--- config.mk ---
export PLATFORM = ihp-sg13g2
export DESIGN_NAME = execute_issue_stage
export DESIGN_NICKNAME = d
export VERILOG_FILES = /design/src/rtl/execute_issue_stage.sv
export SDC_FILE = /design/constraint.sdc
export NUM_CORES = 1
export LEC_CHECK = 0
export ABC_AREA = 1
export ABC_CLOCK_PERIOD_IN_PS = 1360
export CORE_MARGIN = 18
export CORE_UTILIZATION = 61
export CTS_CLUSTER_SIZE = 7
export DETAILED_ROUTE_END_ITERATION = 10
export DONT_BUFFER_PORTS = 1
export GPL_TIMING_DRIVEN = 1
export PLACE_DENSITY = 0.81
export SYNTH_ARGS = -nofsm -noshare
export SYNTH_HDL_FRONTEND = slang
export SYNTH_SLANG_ARGS = --single-unit
--- constraint.sdc ---
create_clock -name clk -period 1.36 [get_ports clk]
set_input_delay 0.136 -clock clk [delete_from_list [all_inputs] [get_ports clk]]
set_output_delay 0.136 -clock clk [all_outputs]
set_load 0.01 [all_outputs]
--- src/rtl/execute_issue_stage.sv ---
// ID/EX register and operand issue: holds one decoded instruction, forwards MEM/WB into ALU operands.
// Latency: one cycle from decode accept to ex_valid; back-to-back issue with no bubble.
// Backpressure: valid/ready both sides; a load-use hazard or ex_ready low holds the entry and deasserts dec_ready.
`ifndef BIT_COUNT
`define BIT_COUNT 32
`endif

package execute_issue_pkg;
  typedef enum logic [3:0] {
    ADD  = 4'd0,
    SUB  = 4'd1,
    AND  = 4'd2,
    OR   = 4'd3,
    XOR  = 4'd4,
    SLL  = 4'd5,
    SRL  = 4'd6,
    SRA  = 4'd7,
    SLT  = 4'd8,
    SLTU = 4'd9
  } aluOperation;
endpackage

module execute_issue_stage
  import execute_issue_pkg::*;
#(
  parameter int DATA_WIDTH = `BIT_COUNT,
  parameter int REG_AW     = 5
) (
  input  logic                  clk,
  input  logic                  reset_n,
  input  logic                  flush,
  input  logic                  dec_valid,
  output logic                  dec_ready,
  input  aluOperation           dec_alu_op,
  input  logic [REG_AW-1:0]     dec_rs1,
  input  logic [REG_AW-1:0]     dec_rs2,
  input  logic [DATA_WIDTH-1:0] dec_rs1_data,
  input  logic [DATA_WIDTH-1:0] dec_rs2_data,
  input  logic [DATA_WIDTH-1:0] dec_imm,
  input  logic [DATA_WIDTH-1:0] dec_pc,
  input  logic                  dec_use_imm,
  input  logic                  dec_use_pc,
  input  logic [REG_AW-1:0]     dec_rd,
  input  logic                  dec_reg_write,
  input  logic                  mem_fwd_valid,
  input  logic                  mem_fwd_is_load,
  input  logic [REG_AW-1:0]     mem_fwd_rd,
  input  logic [DATA_WIDTH-1:0] mem_fwd_data,
  input  logic                  wb_fwd_valid,
  input  logic [REG_AW-1:0]     wb_fwd_rd,
  input  logic [DATA_WIDTH-1:0] wb_fwd_data,
  input  logic                  ex_ready,
  output logic                  ex_valid,
  output aluOperation           ALUOp,
  output logic [DATA_WIDTH-1:0] ALUOpA,
  output logic [DATA_WIDTH-1:0] ALUOpB,
  output logic [REG_AW-1:0]     ex_rd,
  output logic                  ex_reg_write
);

  typedef struct packed {
    aluOperation           alu_op;
    logic [REG_AW-1:0]     rs1;
    logic [REG_AW-1:0]     rs2;
    logic [REG_AW-1:0]     rd;
    logic [DATA_WIDTH-1:0] rs1_data;
    logic [DATA_WIDTH-1:0] rs2_data;
    logic [DATA_WIDTH-1:0] imm;
    logic [DATA_WIDTH-1:0] pc;
    logic                  use_imm;
    logic                  use_pc;
    logic                  reg_write;
  } entry_t;

  typedef enum logic [1:0] {EMPTY, READY, HAZARD} state_t;

  state_t state_q, state_d, state_view;
  entry_t entry_q, entry_d;
  logic   full, hazard, fire, accept;
  logic   wb_hit1, wb_hit2, wb_cap1, wb_cap2;
  logic   mem_hit1, mem_hit2;
  logic [DATA_WIDTH-1:0] rs1_fwd, rs2_fwd;

  // Registered state only tracks occupancy; the hazard overlay is recomputed every cycle.
  always_ff @(posedge clk or negedge reset_n) begin
    if (!reset_n) state_q <= EMPTY;
    else          state_q <= state_d;
  end

  always_comb begin
    state_d    = state_q;
    full       = (state_q != EMPTY);
    hazard     = full & mem_fwd_valid & mem_fwd_is_load & (mem_fwd_rd != '0) &
                 (((mem_fwd_rd == entry_q.rs1) & ~entry_q.use_pc) |
                  ((mem_fwd_rd == entry_q.rs2) & ~entry_q.use_imm));
    state_view = !full ? EMPTY : (hazard ? HAZARD : READY);
    ex_valid   = (state_view == READY);
    fire       = ex_valid & ex_ready;
    dec_ready  = ~full | fire;
    accept     = dec_valid & dec_ready & ~flush;
    if (flush)       state_d = EMPTY;
    else if (accept) state_d = READY;
    else if (fire)   state_d = EMPTY;
  end

  // Capture folds in a same-cycle register-file write so the entry never holds stale data.
  assign wb_cap1 = wb_fwd_valid & (wb_fwd_rd == dec_rs1) & (dec_rs1 != '0);
  assign wb_cap2 = wb_fwd_valid & (wb_fwd_rd == dec_rs2) & (dec_rs2 != '0);

  always_comb begin
    entry_d           = '0;
    entry_d.alu_op    = dec_alu_op;
    entry_d.rs1       = dec_rs1;
    entry_d.rs2       = dec_rs2;
    entry_d.rd        = dec_rd;
    entry_d.rs1_data  = wb_cap1 ? wb_fwd_data : dec_rs1_data;
    entry_d.rs2_data  = wb_cap2 ? wb_fwd_data : dec_rs2_data;
    entry_d.imm       = dec_imm;
    entry_d.pc        = dec_pc;
    entry_d.use_imm   = dec_use_imm;
    entry_d.use_pc    = dec_use_pc;
    entry_d.reg_write = dec_reg_write;
  end

  assign wb_hit1  = wb_fwd_valid & (wb_fwd_rd == entry_q.rs1) & (entry_q.rs1 != '0);
  assign wb_hit2  = wb_fwd_valid & (wb_fwd_rd == entry_q.rs2) & (entry_q.rs2 != '0);
  assign mem_hit1 = mem_fwd_valid & ~mem_fwd_is_load & (mem_fwd_rd == entry_q.rs1) & (entry_q.rs1 != '0);
  assign mem_hit2 = mem_fwd_valid & ~mem_fwd_is_load & (mem_fwd_rd == entry_q.rs2) & (entry_q.rs2 != '0);

  // While held, WB results are absorbed so a producer retiring mid-stall is not lost.
  always_ff @(posedge clk or negedge reset_n) begin
    if (!reset_n) begin
      entry_q <= '0;
    end else if (accept) begin
      entry_q <= entry_d;
    end else if (full && !fire) begin
      if (wb_hit1) entry_q.rs1_data <= wb_fwd_data;
      if (wb_hit2) entry_q.rs2_data <= wb_fwd_data;
    end
  end

  assign rs1_fwd = (entry_q.rs1 == '0) ? '0 :
                   mem_hit1 ? mem_fwd_data :
                   wb_hit1  ? wb_fwd_data  : entry_q.rs1_data;
  assign rs2_fwd = (entry_q.rs2 == '0) ? '0 :
                   mem_hit2 ? mem_fwd_data :
                   wb_hit2  ? wb_fwd_data  : entry_q.rs2_data;

  assign ALUOp        = entry_q.alu_op;
  assign ALUOpA       = entry_q.use_pc  ? entry_q.pc  : rs1_fwd;
  assign ALUOpB       = entry_q.use_imm ? entry_q.imm : rs2_fwd;
  assign ex_rd        = entry_q.rd;
  assign ex_reg_write = entry_q.reg_write;

endmodule

--- ihp-sg13g2_excerpts/config.mk ---
# Some lines of ihp-sg13g2/config.mk
# A value set with ?= is a default, which the design's own settings replace.
export DONT_USE_CELLS += \
sg13g2_lgcp_1 \
sg13g2_sighold \
sg13g2_slgcp_1 \
sg13g2_dfrbp_2
export IO_PLACER_V ?= Metal2
export IO_PLACER_H ?= Metal3
export CORE_MARGIN ?= 17.5
export PLACE_DENSITY ?= 0.65
export MIN_ROUTING_LAYER    ?= Metal2
export MAX_ROUTING_LAYER    ?= Metal5
--- ihp-sg13g2_excerpts/tech.lef ---
# Some lines of ihp-sg13g2/lef/sg13g2_tech.lef
LAYER Metal1
  TYPE ROUTING ;
  DIRECTION HORIZONTAL ;
  PITCH 0.42 ;
  WIDTH 0.16 ;
END Metal1
LAYER Metal2
  TYPE ROUTING ;
  DIRECTION VERTICAL ;
  PITCH 0.48 ;
  WIDTH 0.20 ;
END Metal2
LAYER Metal3
  TYPE ROUTING ;
  DIRECTION HORIZONTAL ;
  PITCH 0.42 ;
  WIDTH 0.20 ;
END Metal3
LAYER Metal4
  TYPE ROUTING ;
  DIRECTION VERTICAL ;
  PITCH 0.48 ;
  WIDTH 0.20 ;
END Metal4
LAYER Metal5
  TYPE ROUTING ;
  DIRECTION HORIZONTAL ;
  PITCH 0.42 ;
  WIDTH 0.20 ;
END Metal5
# Some lines of ihp-sg13g2/lef/sg13g2_stdcell.lef
SITE CoreSite
  CLASS CORE ;
  SIZE 0.48 BY 3.78 ;
END CoreSite
--- ihp-sg13g2_excerpts/setRC.tcl ---
# Some lines of ihp-sg13g2/setRC.tcl
# Resistance in kohm and capacitance in pF, per um of wire. Final timing uses extracted values instead.
set_layer_rc -layer Metal2 -resistance 2.53519E-03 -capacitance 1.69121E-04
set_layer_rc -layer Metal3 -resistance 1.54329E-03 -capacitance 1.82832E-04
set_layer_rc -layer Metal4 -resistance 6.31424E-04 -capacitance 1.66454E-04
set_layer_rc -layer Metal5 -resistance 6.84051E-04 -capacitance 8.57431E-05
set_wire_rc -signal -resistance 2.07259E-03 -capacitance 1.73072E-04
set_wire_rc -clock -resistance 2.48603E-03 -capacitance 1.44812E-04
--- ihp-sg13g2_excerpts/cells.lib ---
/* An excerpt, not the whole library; the values are those that the flow read. It holds, for a
   selection of cell families, the type with the most instances after synthesis of run 1. Some cells
   of the worst setup path after synthesis of run 1 are included. Some of that path's arcs have
   their delay table, in full. Everything else is left out. */
/* ihp-sg13g2/lib/sg13g2_stdcell_typ_1p20V_25C.lib */
library (sg13g2_stdcell_typ_1p20V_25C) {
  delay_model : table_lookup;
  capacitive_load_unit (1,pf);
  leakage_power_unit : "1pW";
  time_unit : "1ns";
  voltage_unit : "1V";
  nom_temperature : 25;
  nom_voltage : 1.2;
  operating_conditions (sg13g2_stdcell_typ_1p20V_25C) {
    process : 1;
    temperature : 25;
    voltage : 1.2;
  }
  lu_table_template (TIMING_DELAY_7x7ds1) {
    variable_1 : input_net_transition;
    variable_2 : total_output_net_capacitance;
  }
  cell (sg13g2_dfrbpq_1) {
    area : 48.9888;
    cell_leakage_power : 510.516;
    pin (Q) {
      direction : "output";
      function : "IQ";
      max_capacitance : 0.3;
      timing () {
        related_pin : "CLK";
        timing_sense : non_unate;
        timing_type : rising_edge;
        cell_rise (TIMING_DELAY_7x7ds1) {
          index_1 ("0.0186, 0.0966, 0.174, 0.3294, 0.6408, 1.263, 2.5074");
          index_2 ("0.001, 0.0234, 0.039, 0.0648, 0.108, 0.18, 0.3");
          values ( \
            "0.156312, 0.221556, 0.264872, 0.336742, 0.456284, 0.655461, 0.98727", \
            "0.193883, 0.259702, 0.303134, 0.374646, 0.494267, 0.693571, 1.02603", \
            "0.219552, 0.28525, 0.328671, 0.400172, 0.519756, 0.718981, 1.05283", \
            "0.258003, 0.323679, 0.367198, 0.438686, 0.558207, 0.75734, 1.0894", \
            "0.313349, 0.378983, 0.422406, 0.494019, 0.613563, 0.812697, 1.14462", \
            "0.389671, 0.455303, 0.498808, 0.570266, 0.689911, 0.889149, 1.22102", \
            "0.492522, 0.55849, 0.601935, 0.673454, 0.793027, 0.992345, 1.32417" \
          );
        }
      }
    }
    pin (CLK) {
      direction : "input";
      capacitance : 0.00276968;
    }
    pin (D) {
      direction : "input";
      capacitance : 0.00141962;
    }
    pin (RESET_B) {
      direction : "input";
      capacitance : 0.00508666;
    }
    ff (IQ,IQN) {
      clear : "RESET_B'";
      clocked_on : "CLK";
      next_state : "D";
    }
  }
  cell (sg13g2_nand2_1) {
    area : 7.2576;
    cell_leakage_power : 81.2456;
    pin (Y) {
      direction : "output";
      function : "!(A*B)";
      max_capacitance : 0.3;
    }
    pin (A) {
      direction : "input";
      capacitance : 0.00288593;
    }
    pin (B) {
      direction : "input";
      capacitance : 0.00297812;
    }
  }
  cell (sg13g2_nand2_2) {
    area : 10.8864;
    pin (Y) {
      direction : "output";
      function : "!(A*B)";
      max_capacitance : 0.6;
      timing () {
        related_pin : "A";
        timing_sense : negative_unate;
        timing_type : combinational;
        cell_fall (TIMING_DELAY_7x7ds1) {
          index_1 ("0.0186, 0.0966, 0.174, 0.3294, 0.6408, 1.263, 2.5074");
          index_2 ("0.001, 0.0468, 0.078, 0.1296, 0.216, 0.36, 0.6");
          values ( \
            "0.027759, 0.128487, 0.194985, 0.3049, 0.488909, 0.795165, 1.30555", \
            "0.0486642, 0.169885, 0.237191, 0.347275, 0.531201, 0.837848, 1.34838", \
            "0.0604594, 0.205843, 0.277278, 0.388975, 0.572965, 0.879277, 1.39052", \
            "0.0763355, 0.262417, 0.345925, 0.467489, 0.655471, 0.962134, 1.4726", \
            "0.099341, 0.346731, 0.452737, 0.598365, 0.809961, 1.12933, 1.64114", \
            "0.131764, 0.467953, 0.607116, 0.796369, 1.05556, 1.42464, 1.97195", \
            "0.178595, 0.631576, 0.82412, 1.07624, 1.41814, 1.88283, 2.53313" \
          );
        }
      }
    }
    pin (A) {
      direction : "input";
      capacitance : 0.00559162;
    }
    pin (B) {
      direction : "input";
      capacitance : 0.00571313;
    }
  }
  cell (sg13g2_o21ai_1) {
    area : 9.072;
    cell_leakage_power : 126.64;
    pin (Y) {
      direction : "output";
      function : "!((A1+A2)*B1)";
      max_capacitance : 0.3;
    }
    pin (A1) {
      direction : "input";
      capacitance : 0.00337155;
    }
    pin (A2) {
      direction : "input";
      capacitance : 0.0033406;
    }
    pin (B1) {
      direction : "input";
      capacitance : 0.00320963;
    }
  }
}
# ---- Cells and area after synthesis of run 1, for the excerpt's cell types
# lib_cell count total_area_um2
set synth_cell_usage {}
lappend synth_cell_usage {nand2_1 327 2373.2}
lappend synth_cell_usage {dfrbpq_1 151 7397.3}
lappend synth_cell_usage {o21ai_1 149 1351.7}
lappend synth_cell_usage {nand2_2 27 293.9}
lappend synth_cell_usage {{types not in the excerpt (24)} 849 7687.5}
lappend synth_cell_usage {{all cells} 1503 19103.7}

# ---- Slew, load and delay along the worst setup path after synthesis of run 1
# Ideal clock, no wire load.
dict set report synth_launch {
  kind {reg2reg}
  launch_clock_arrival_ns 0.0000
}
# lib_cell arc edges in_slew_ns output_load_pF arc_delay_ns
set synth_path_arcs {}
lappend synth_path_arcs {dfrbpq_1 {CLK to Q} {rise to rise} 0.0000 0.0203 0.2033}
lappend synth_path_arcs {xnor2_1 {A to Y} {rise to rise} 0.0911 0.0031 0.1082}
lappend synth_path_arcs {nand2_1 {B to Y} {rise to fall} 0.0620 0.0055 0.0689}
lappend synth_path_arcs {nor2b_2 {A to Y} {fall to rise} 0.0504 0.0058 0.0541}
lappend synth_path_arcs {nand3_1 {A to Y} {rise to fall} 0.0478 0.0029 0.0651}
lappend synth_path_arcs {nand2_1 {B to Y} {fall to rise} 0.0578 0.0057 0.0546}
lappend synth_path_arcs {nand2_2 {A to Y} {rise to fall} 0.0438 0.0080 0.0510}
lappend synth_path_arcs {nand2_2 {A to Y} {fall to rise} 0.0419 0.0057 0.0335}
lappend synth_path_arcs {nand2_2 {A to Y} {rise to fall} 0.0262 0.0036 0.0355}
lappend synth_path_arcs {buf_4 {A to X} {fall to fall} 0.0260 0.0268 0.0839}
lappend synth_path_arcs {nand2_2 {A to Y} {fall to rise} 0.0353 0.0173 0.0499}
lappend synth_path_arcs {buf_16 {A to X} {rise to rise} 0.0507 0.0957 0.0904}
lappend synth_path_arcs {buf_16 {A to X} {rise to rise} 0.0387 0.0757 0.0805}
lappend synth_path_arcs {buf_8 {A to X} {rise to rise} 0.0334 0.0591 0.0858}
lappend synth_path_arcs {a21oi_2 {A2 to Y} {rise to fall} 0.0430 0.0014 0.0504}
dict set report synth_capture {
  arrival_time_ns 1.1151
  required_ns 1.2319
  slack_ns 0.1167
}

==> reports/summary.md, run 1 <==
- 5 — total number of H-tree levels
- 38.7% — sequential element share of the synthesized area
- 308 — I/O pin count
- 105 — pin count of the biggest net entering global routing
- 62.2% — effective utilization at floorplan
- 43,600 um — Detail Placement HPWL
- 0 — number of port buffers
- 151 — Sink Count
- 3 — maximum buffer depth of the clock tree
- 19,100 sq um — Netlist Area Pre-Place
- ALUOpA[17] — worst-path endpoint after global-route repair_timing
- 0 — antenna violations before repair
- 28 — count of cell types in the netlist
- 12.7 sq um — average footprint of a synthesized cell
- sg13g2_nand2_1, sg13g2_nand3_1, sg13g2_dfrbpq_1, sg13g2_o21ai_1, sg13g2_a21oi_1 — Commonest cells post-synth
- sg13g2_dfrbpq_1 — most used flip-flop cell after synthesis
- global routing — halt point of the flow
- 1,503 — Synth Instances
- sg13g2_nand2_1 — library cell with the highest instance count after synthesis
- 33.4% — simple-gate area share of the yosys netlist
- 46 — standard-cell row count
- 1,735 — nets in the synthesized netlist
- 151 — flip-flop and latch count after synthesis
- aborted with a tool error — outcome
- 213 um — width of the chip
- sg13g2_buf_8 — clk root buf
- 1.67% — XOR/XNOR Fraction of Synth Area
- primary output — pin category terminating the worst setup path after the last repair
- 1 — synthesis warning total
- 0% — mux share of post-synthesis cell area
- sg13g2_dfrbpq_1, sg13g2_nand3_1, sg13g2_nand2_1, sg13g2_o21ai_1, sg13g2_a21oi_1 — largest cells by area after synthesis
- [ERROR DPL-0033] detailed placement checks failed during check placement. — run-stopping error
- 38.7% — post-synth top area share
- 49 — number of buffers inserted during clock tree synthesis
- 20,700 sq um — area of placed instances
- 0.604 — final weighted congestion in routability-driven placement
- simple AND/OR/NAND/NOR gates — largest family of logic cells by synthesized area
- 213 um — Vert. Die Dim
- 14.0% — area fraction in compound gates after synthesis
- sg13g2_dfrbpq_1 — largest area contributor in the synthesized netlist
per-stage QoR:
step	instances	hold slack [ns]	setup slack, ns
3_5_place_dp	1658	0.212	-0.154
4_1_cts	1972	0.000562	-0.451
2_1_floorplan	1503	0.189	0.117
3_3_place_gp	1657	0.214	-0.154
what timing repair did:
item                                    4_1_cts
endpoints found under the setup margin      208
cloned                                        0
resized for setup                           197
pin swaps                                    75
setup buffers                               108
hold buffers                                168
endpoints found under the hold margin       189
logic make-up after synthesis:
family,after synthesis
and+or+nand+nor,774
buffers and inverters,266
xor gates and xnor gates,22
AOI/OAI and AO/OA,290
DFF,151
==> run 2, diff against run 1 <==
- CORE_UTILIZATION: 61 -> 40
- CTS_CLUSTER_SIZE: 7 -> not set
- PLACE_DENSITY: 0.81 -> not set
- PLACE_DENSITY_LB_ADDON: not set -> 0.15
==> run 2 against run 1 <==
The flow now finishes, with violations (negative hold slack, max-fanout violations, negative setup slack). Synthesized cell count unchanged. Area after synthesis unchanged.
==> reports/summary.md, run 2 <==
- 255 um — width of the chip
- 46,300 um — Detail Placement HPWL
- 40.7% — effective utilization at floorplan
- 28.4% — fraction of final layout cells sized beyond drive strength 1
- 0 — Congestion Overflow GR
- 38.7% — post-synth top area share
- 49 — number of buffers inserted during clock tree synthesis
- 24.1% — switching share of total power
- 217 — final setup violation count
- Metal2 — grt peak-use layer
- sg13g2_dfrbpq_1 — largest area contributor in the synthesized netlist
- 0 — # Taps
- 140 — flip-flop count of the largest register after layout
- 1,503 — Synth Instances
- 1 — synthesis warning total
- 51 — hold violation count in the final report
- sg13g2_nand2_1, sg13g2_nand3_1, sg13g2_dfrbpq_1, sg13g2_o21ai_1, sg13g2_a21oi_1 — Commonest cells post-synth
- 95,100 um — global-route wire length before repair
- 57 — standard-cell row count
- output pin — kind of end point of the critical path
- 19,100 sq um — Netlist Area Pre-Place
- 950 — number of DRC markers in iteration 0
- 141 — pin count of the biggest net entering global routing
- 1.22 ns — required arrival time at the worst endpoint
- 0 — Antenna Violating Nets Remaining
- input port to async pin — classification of the worst-slack hold path
- sg13g2_nand3_1 — leading cell type in the layout, fill and taps excluded
- 2,027 — post-route non-filler standard cell count
- 1.35 uW — LEAKAGE
- 0 — maximum capacitance violations
- 1,735 — nets in the synthesized netlist
- -0.464 ns — post-layout worst setup margin
- 3870 uW — switching power of the nets
- 12.9% — global-route usage over all layers
- sg13g2_nand3_1, sg13g2_buf_1, sg13g2_nand2_1, sg13g2_dlygate4sd3_1, sg13g2_nand2_2 — top library cells by usage in the layout, fill and taps aside
- 88.5% — Max-Slew Margin vs Limit
- 8 — top fanout value on the critical path
- done — CTS tree
- 255 um — Vert. Die Dim
- 5 — total number of H-tree levels
- -59.96 ns — Total Neg Setup Slack
- 134% — post-route fraction of the period consumed by the critical path
- 0 — Ant. Diodes
- 24.1% — combinational cell fraction of total power
- 151 — Sink Count
- 32.4% — part of the power in the clock network
- 61.9% — signed area change from the synthesized netlist to the final layout
- 12.3k — via count of the first global-routing pass
- 14.0 mV — Worst IR Drop VDD
- 20 — worst-case reg-to-reg path depth
- 0 — number of port buffers
- 16,100 uW — Tot Pwr
- 151 — flip-flop and latch count after synthesis
- 12,200 uW — internal cell power
- 0.556 — final weighted congestion in routability-driven placement
- -0.0808 ns — Worst Hold Margin
- 67,100 um — total detailed-routing wirelength
- true — setup repair after global routing missed its margin
- 0.03 ns — CTS clk-pin slew, worst paths
- 21.5% — fraction of Metal3 tracks used by global routing
- 43.4% — register share of total power
- sg13g2_dfrbpq_1, sg13g2_nand3_1, sg13g2_nand2_1, sg13g2_o21ai_1, sg13g2_a21oi_1 — largest cells by area after synthesis
- 0 — antenna violations before repair
- 38.7% — sequential element share of the synthesized area
- 520 nW/um^2 — total power per unit cell area
- 0.37 ns — worst-skew pair later-pin latency
- sg13g2_buf_8 — clk root buf
- 47,000 sq um — placeable core area
- 1,692 — number of instances in the placed design
- 0.289 ns — Worst-Margin Slew
- 0.548 GHz — maximum clock frequency
- sg13g2_dfrbpq_1 — most used flip-flop cell after synthesis
- finished with violations — outcome
- 2,252 — # nets final
- sg13g2_nand2_1 — library cell with the highest instance count after synthesis
- 2,246 — fill cell total of the finished layout
- 30.5% — Metal2 routing resource usage after global routing
- 28 — count of cell types in the netlist
- 0 — max-slew violation count
- 64,800 sq um — Die ar.
- -0.143 ns — worst setup slack after placement
- flop — CP startpoint kind
- entry_q — largest register by flop count
- 308 — I/O pin count
- 12.7 sq um — average footprint of a synthesized cell
- 3 — maximum buffer depth of the clock tree
- 6.18 — number of vias per cell after detailed routing
- 1.82 ns — Final min period
- 12.5k — via total after detailed routing
- 1.69 ns — Critical Path AT
- 1 — max-fanout violation count
- flop to output pin — crit path kind
- 0.00939 ns — setup clock skew after layout
- 0.649% — Metal4 track utilization from global routing
- 0 — Residual DRC
- 33.1 um — post-DR wirelength/cell
- 7 — number of search-and-repair iterations in the first detailed-routing pass
- negative hold slack, max-fanout violations, negative setup slack — violations in the final reports
[run 2: cell counts after synthesis]
Identical to the previous run, type by type.
[run 2: power groups by stage]
stage	Clock (uW)	Combinational, uW	Sequential [uW]
2_1_floorplan	0	1590	6910
3_3_place_gp	0	2540	6960
3_5_place_dp	0	2580	6960
4_1_cts	5250	3350	6950
5_1_grt	5470	4190	7030
6_report	5220	3880	6980
[run 2: cell families after synthesis]
logic type / Yosys count / synth area share, %
buf+inv: 266 / 12.2
flops: 151 / 38.7
compound gates: 290 / 14.0
xor+xnor: 22 / 1.67
simple gates: 774 / 33.4
[run 2: critical path, cell delays in order (launching register included)]
cell and delay (ns):
sg13g2_dfrbpq_2 0.19, sg13g2_buf_1 0.07, sg13g2_a22oi_1 0.08, sg13g2_o21ai_1 0.06
sg13g2_nor3_1 0.09, sg13g2_buf_2 0.13, sg13g2_nand2_2 0.08, sg13g2_buf_8 0.12
sg13g2_buf_2 0.09, sg13g2_buf_8 0.07, sg13g2_nand2_2 0.03, sg13g2_nand2_2 0.06
sg13g2_o21ai_1 0.12, sg13g2_o21ai_1 0.13
[run 2: worst paths after layout]
| path | from | to | slack (ns) |
|---|---|---|---|
| max | entry_q[136] | ALUOpB[8] | -0.46 |
| min | reset_n | entry_q[19] | -0.08 |
| max reg2reg | entry_q[136] | entry_q[84] | -0.45 |
| min reg2reg | entry_q[48] | entry_q[48] | 0.29 |
| max in group asynchronous | reset_n | entry_q[51] | 0.80 |
| min in group clk | wb_fwd_data[30] | entry_q[129] | 0.02 |
[run 2: stage by stage]
stage | area, sq um | util, %
4_1_cts | 28000 | 59.7
3_3_place_gp | 21200 | 45.2
3_5_place_dp | 21200 | 45.2
6_report | 30900 | 65.9
2_1_floorplan | 19100 | -
5_1_grt | 30900 | 65.9
[run 2: area by class of cell]
| cell class | instances | area (sq um) | share of cell area, % |
|---|---|---|---|
| inverters | 130 | 748 | 2.42 |
| multi-input cells | 1086 | 10400 | 33.7 |
| clock inverters | 9 | 49.0 | 0.158 |
| repair buffers | 602 | 10800 | 34.9 |
| clock buffers | 49 | 1500 | 4.86 |
| flip-flops and latches | 151 | 7410 | 24.0 |
[run 2: per-layer routing]
layer | vias to the layer above | routed length [um]
Metal1 | 6121 | -
Metal2 | 5858 | 32500
Metal3 | 536 | 30800
Metal4 | 10 | 3790
Metal5 | - | 41
[run 2: timing repair]
action | CTS | global route
setup buffers | 82 | 53
hold endpoints to repair | 159 | 2
hold buffers | 179 | 2
endpoints found under the setup margin | 206 | 217
gates resized for setup | 228 | 322
pin swaps | 54 | 119
Note: power is estimated with default switching activity, not from simulation.
==> run 3, diff against run 2 <==
- CAP_MARGIN: not set -> 25
- CTS_BUF_LIST: not set -> sg13g2_buf_16
- CTS_CLUSTER_SIZE: not set -> 4
==> run 3 against run 2 <==
The run still ends with negative hold slack, max-fanout violations, negative setup slack unresolved. Core utilization decreased by 2.2 points. Sequential share of layout area increased by 0.83 points. Via count decreased by 4.2%. Global-route usage decreased by 0.25 points. Die area unchanged. Total power increased by 11%. Final area decreased by 3.3%. Critical path type unchanged. Largest power group is now clock.
==> reports/summary.md, run 3 (synthesized netlist as in run 2, its figures left out) <==
- output pin — kind of end point of the critical path
- 0 — Ant. Diodes
- 151 — Sink Count
- 1.22 ns — required arrival time at the worst endpoint
- 255 um — width of the chip
- entry_q[141] — startpoint of the worst setup timing path
- 0.29 ns — worst-skew pair later-pin latency
- sg13g2_dfrbpq_2 — critical-path cell with the highest stage delay
- buffers and inverters — largest delay contributor family on the critical path
- 0.556 — final weighted congestion in routability-driven placement
- 255 um — Vert. Die Dim
- 7 — top fanout value on the critical path
- 56.5% — signed area change from the synthesized netlist to the final layout
- sg13g2_buf_16 — clk root buf
- 3 — maximum buffer depth of the clock tree
- 33.7 um — post-DR wirelength/cell
- 29,800 um — total Metal3 wirelength after detailed routing
- 49 — number of buffers inserted during clock tree synthesis
- 1.40 uW — LEAKAGE
- 0.580 GHz — maximum clock frequency
- 140 — flip-flop count of the largest register after layout
- 5 — sum of buffers and inverters on the critical path
- 29.9% — fraction of final layout cells sized beyond drive strength 1
- 2,328 — fill cell total of the finished layout
- 1.72 ns — Final min period
- -0.0185 ns — Worst Hold Margin
- 0 — Antenna Violating Nets Remaining
- 0.00798 ns — setup clock skew after layout
- 216 — final setup violation count
- 1.59 ns — Critical Path AT
- 0.295 ns — Worst-Margin Slew
- 1 — max-fanout violation count
- entry_q — largest register by flop count
- flop to output pin — crit path kind
- buf_1, a22oi_1, o21ai_1, nor3_2, nand2_2, buf_8, buf_8, buf_16, nand2_2, nand2_2, o21ai_1, o21ai_1, buf_4 — chain of cells forming the critical path
- 0 — Residual DRC
- 47,000 sq um — placeable core area
- 127% — post-route fraction of the period consumed by the critical path
- 8 — hold violation count in the final report
- 0 — maximum capacitance violations
- 597 nW/um^2 — total power per unit cell area
- -45.98 ns — Total Neg Setup Slack
- true — setup repair after global routing missed its margin
- -0.365 ns — post-layout worst setup margin
- 64,700 um — total detailed-routing wirelength
- 2,145 — # nets final
- 31,800 um — sum of routed wire segments on Metal2
- ALUOpA[24] — Critical Path End
- 308 — I/O pin count
- entry_q[136] — r2r startpoint
- 57 — standard-cell row count
- 11.9 mV — Worst IR Drop VDD
- 88.2% — Max-Slew Margin vs Limit
- finished with violations — outcome
- Metal5 — highest routing layer actually used
- 46,300 um — Detail Placement HPWL
- done — CTS tree
- 64,800 sq um — Die ar.
- sg13g2_nand3_1 — leading cell type in the layout, fill and taps excluded
- 6.25 — number of vias per cell after detailed routing
- 0.02 ns — CTS clk-pin slew, worst paths
- 13 — Worst path depth
- 0 — antenna violations before repair
- negative hold slack, max-fanout violations, negative setup slack — violations in the final reports
- 5 — total number of H-tree levels
- 0 — Congestion Overflow GR
- 18 — worst-case reg-to-reg path depth
- input port to async pin — classification of the worst-slack hold path
- 12.7% — global-route usage over all layers
- -0.33 ns — setup slack on the worst flop-to-flop path
- entry_q[84] — worst r2r dst
- sg13g2_nand3_1, sg13g2_buf_1, sg13g2_nand2_1, sg13g2_nand2_2, sg13g2_o21ai_1 — top library cells by usage in the layout, fill and taps aside
- 0 — max-slew violation count
- 40.7% — effective utilization at floorplan
- 152 — pin count of the biggest net entering global routing
- 888 — number of DRC markers in iteration 0
- 93,000 um — global-route wire length before repair
- 5 — number of search-and-repair iterations in the first detailed-routing pass
- 12.0k — via total after detailed routing
- 0.18 ns — highest cell delay on the worst timing path
- 3060 um — Metal4 routed WL
- flop — CP startpoint kind
- 0 — number of port buffers
- 11.9k — via count of the first global-routing pass
- 0 — # Taps
[run 3: cell types whose count changed in the layout (fill, tap and decap cells not counted), sizes merged]
| cell | delta |
|---|---|
| buf | -15 |
| dlygate4sd3 | -92 |
[run 3: cell type report]
type | instances | area [sq um] | share of cell area (%)
multi-input combinational | 1086 | 10500 | 35.0
timing repair buffer | 495 | 9010 | 30.2
sequential | 151 | 7410 | 24.8
clock buffer | 49 | 2220 | 7.44
inverter | 130 | 746 | 2.49
clock inverter | 9 | 49.0 | 0.164
[run 3: how the worst min path moves through the flow]
stage	startpoint	endpoint	slack, ns	cells after the start
6_report	reset_n	entry_q[50]	-0.02	0
5_1_grt	dec_rs1_data[5]	entry_q[104]	0.03	4
3_3_place_gp	flush	state_q[0]	0.20	1
3_5_place_dp	flush	state_q[0]	0.19	1
4_1_cts	reset_n	entry_q[46]	0.005	0
2_1_floorplan	flush	state_q[0]	0.19	1
[run 3: through the flow]
step | instances | util (%) | cell area, sq um | worst slack, ns | total power, uW
after floorplan | 1503 | - | 19100 | 0.117 | 8500
after global placement | 1692 | 45.2 | 21200 | -0.123 | 9500
after detailed placement | 1692 | 45.2 | 21200 | -0.143 | 9540
after CTS | 1911 | 61.5 | 28900 | -0.352 | 17600
after global routing | 1920 | 63.7 | 29900 | -0.483 | 18400
final | 1920 | 63.7 | 29900 | -0.365 | 17800
[run 3: per-layer routing]
metal | track usage [%] | vias to the layer above
Metal1 | - | 5902
Metal2 | 30.3 | 5661
Metal3 | 21.1 | 426
Metal4 | 0.341 | 6
Metal5 | 0 | -
[run 3: repair_timing]
action,4_1_cts,5_1_grt
hold buffers,87,2
pin swaps,82,87
hold endpoints to repair,87,1
gates resized for setup,377,173
endpoints found under the setup margin,205,217
setup buffers,79,31
[run 3: power breakdown]
group	internal (uW)	switching, uW
clock	5240	2030
combinational	1740	1850
sequential	6750	241
total	13700	4120
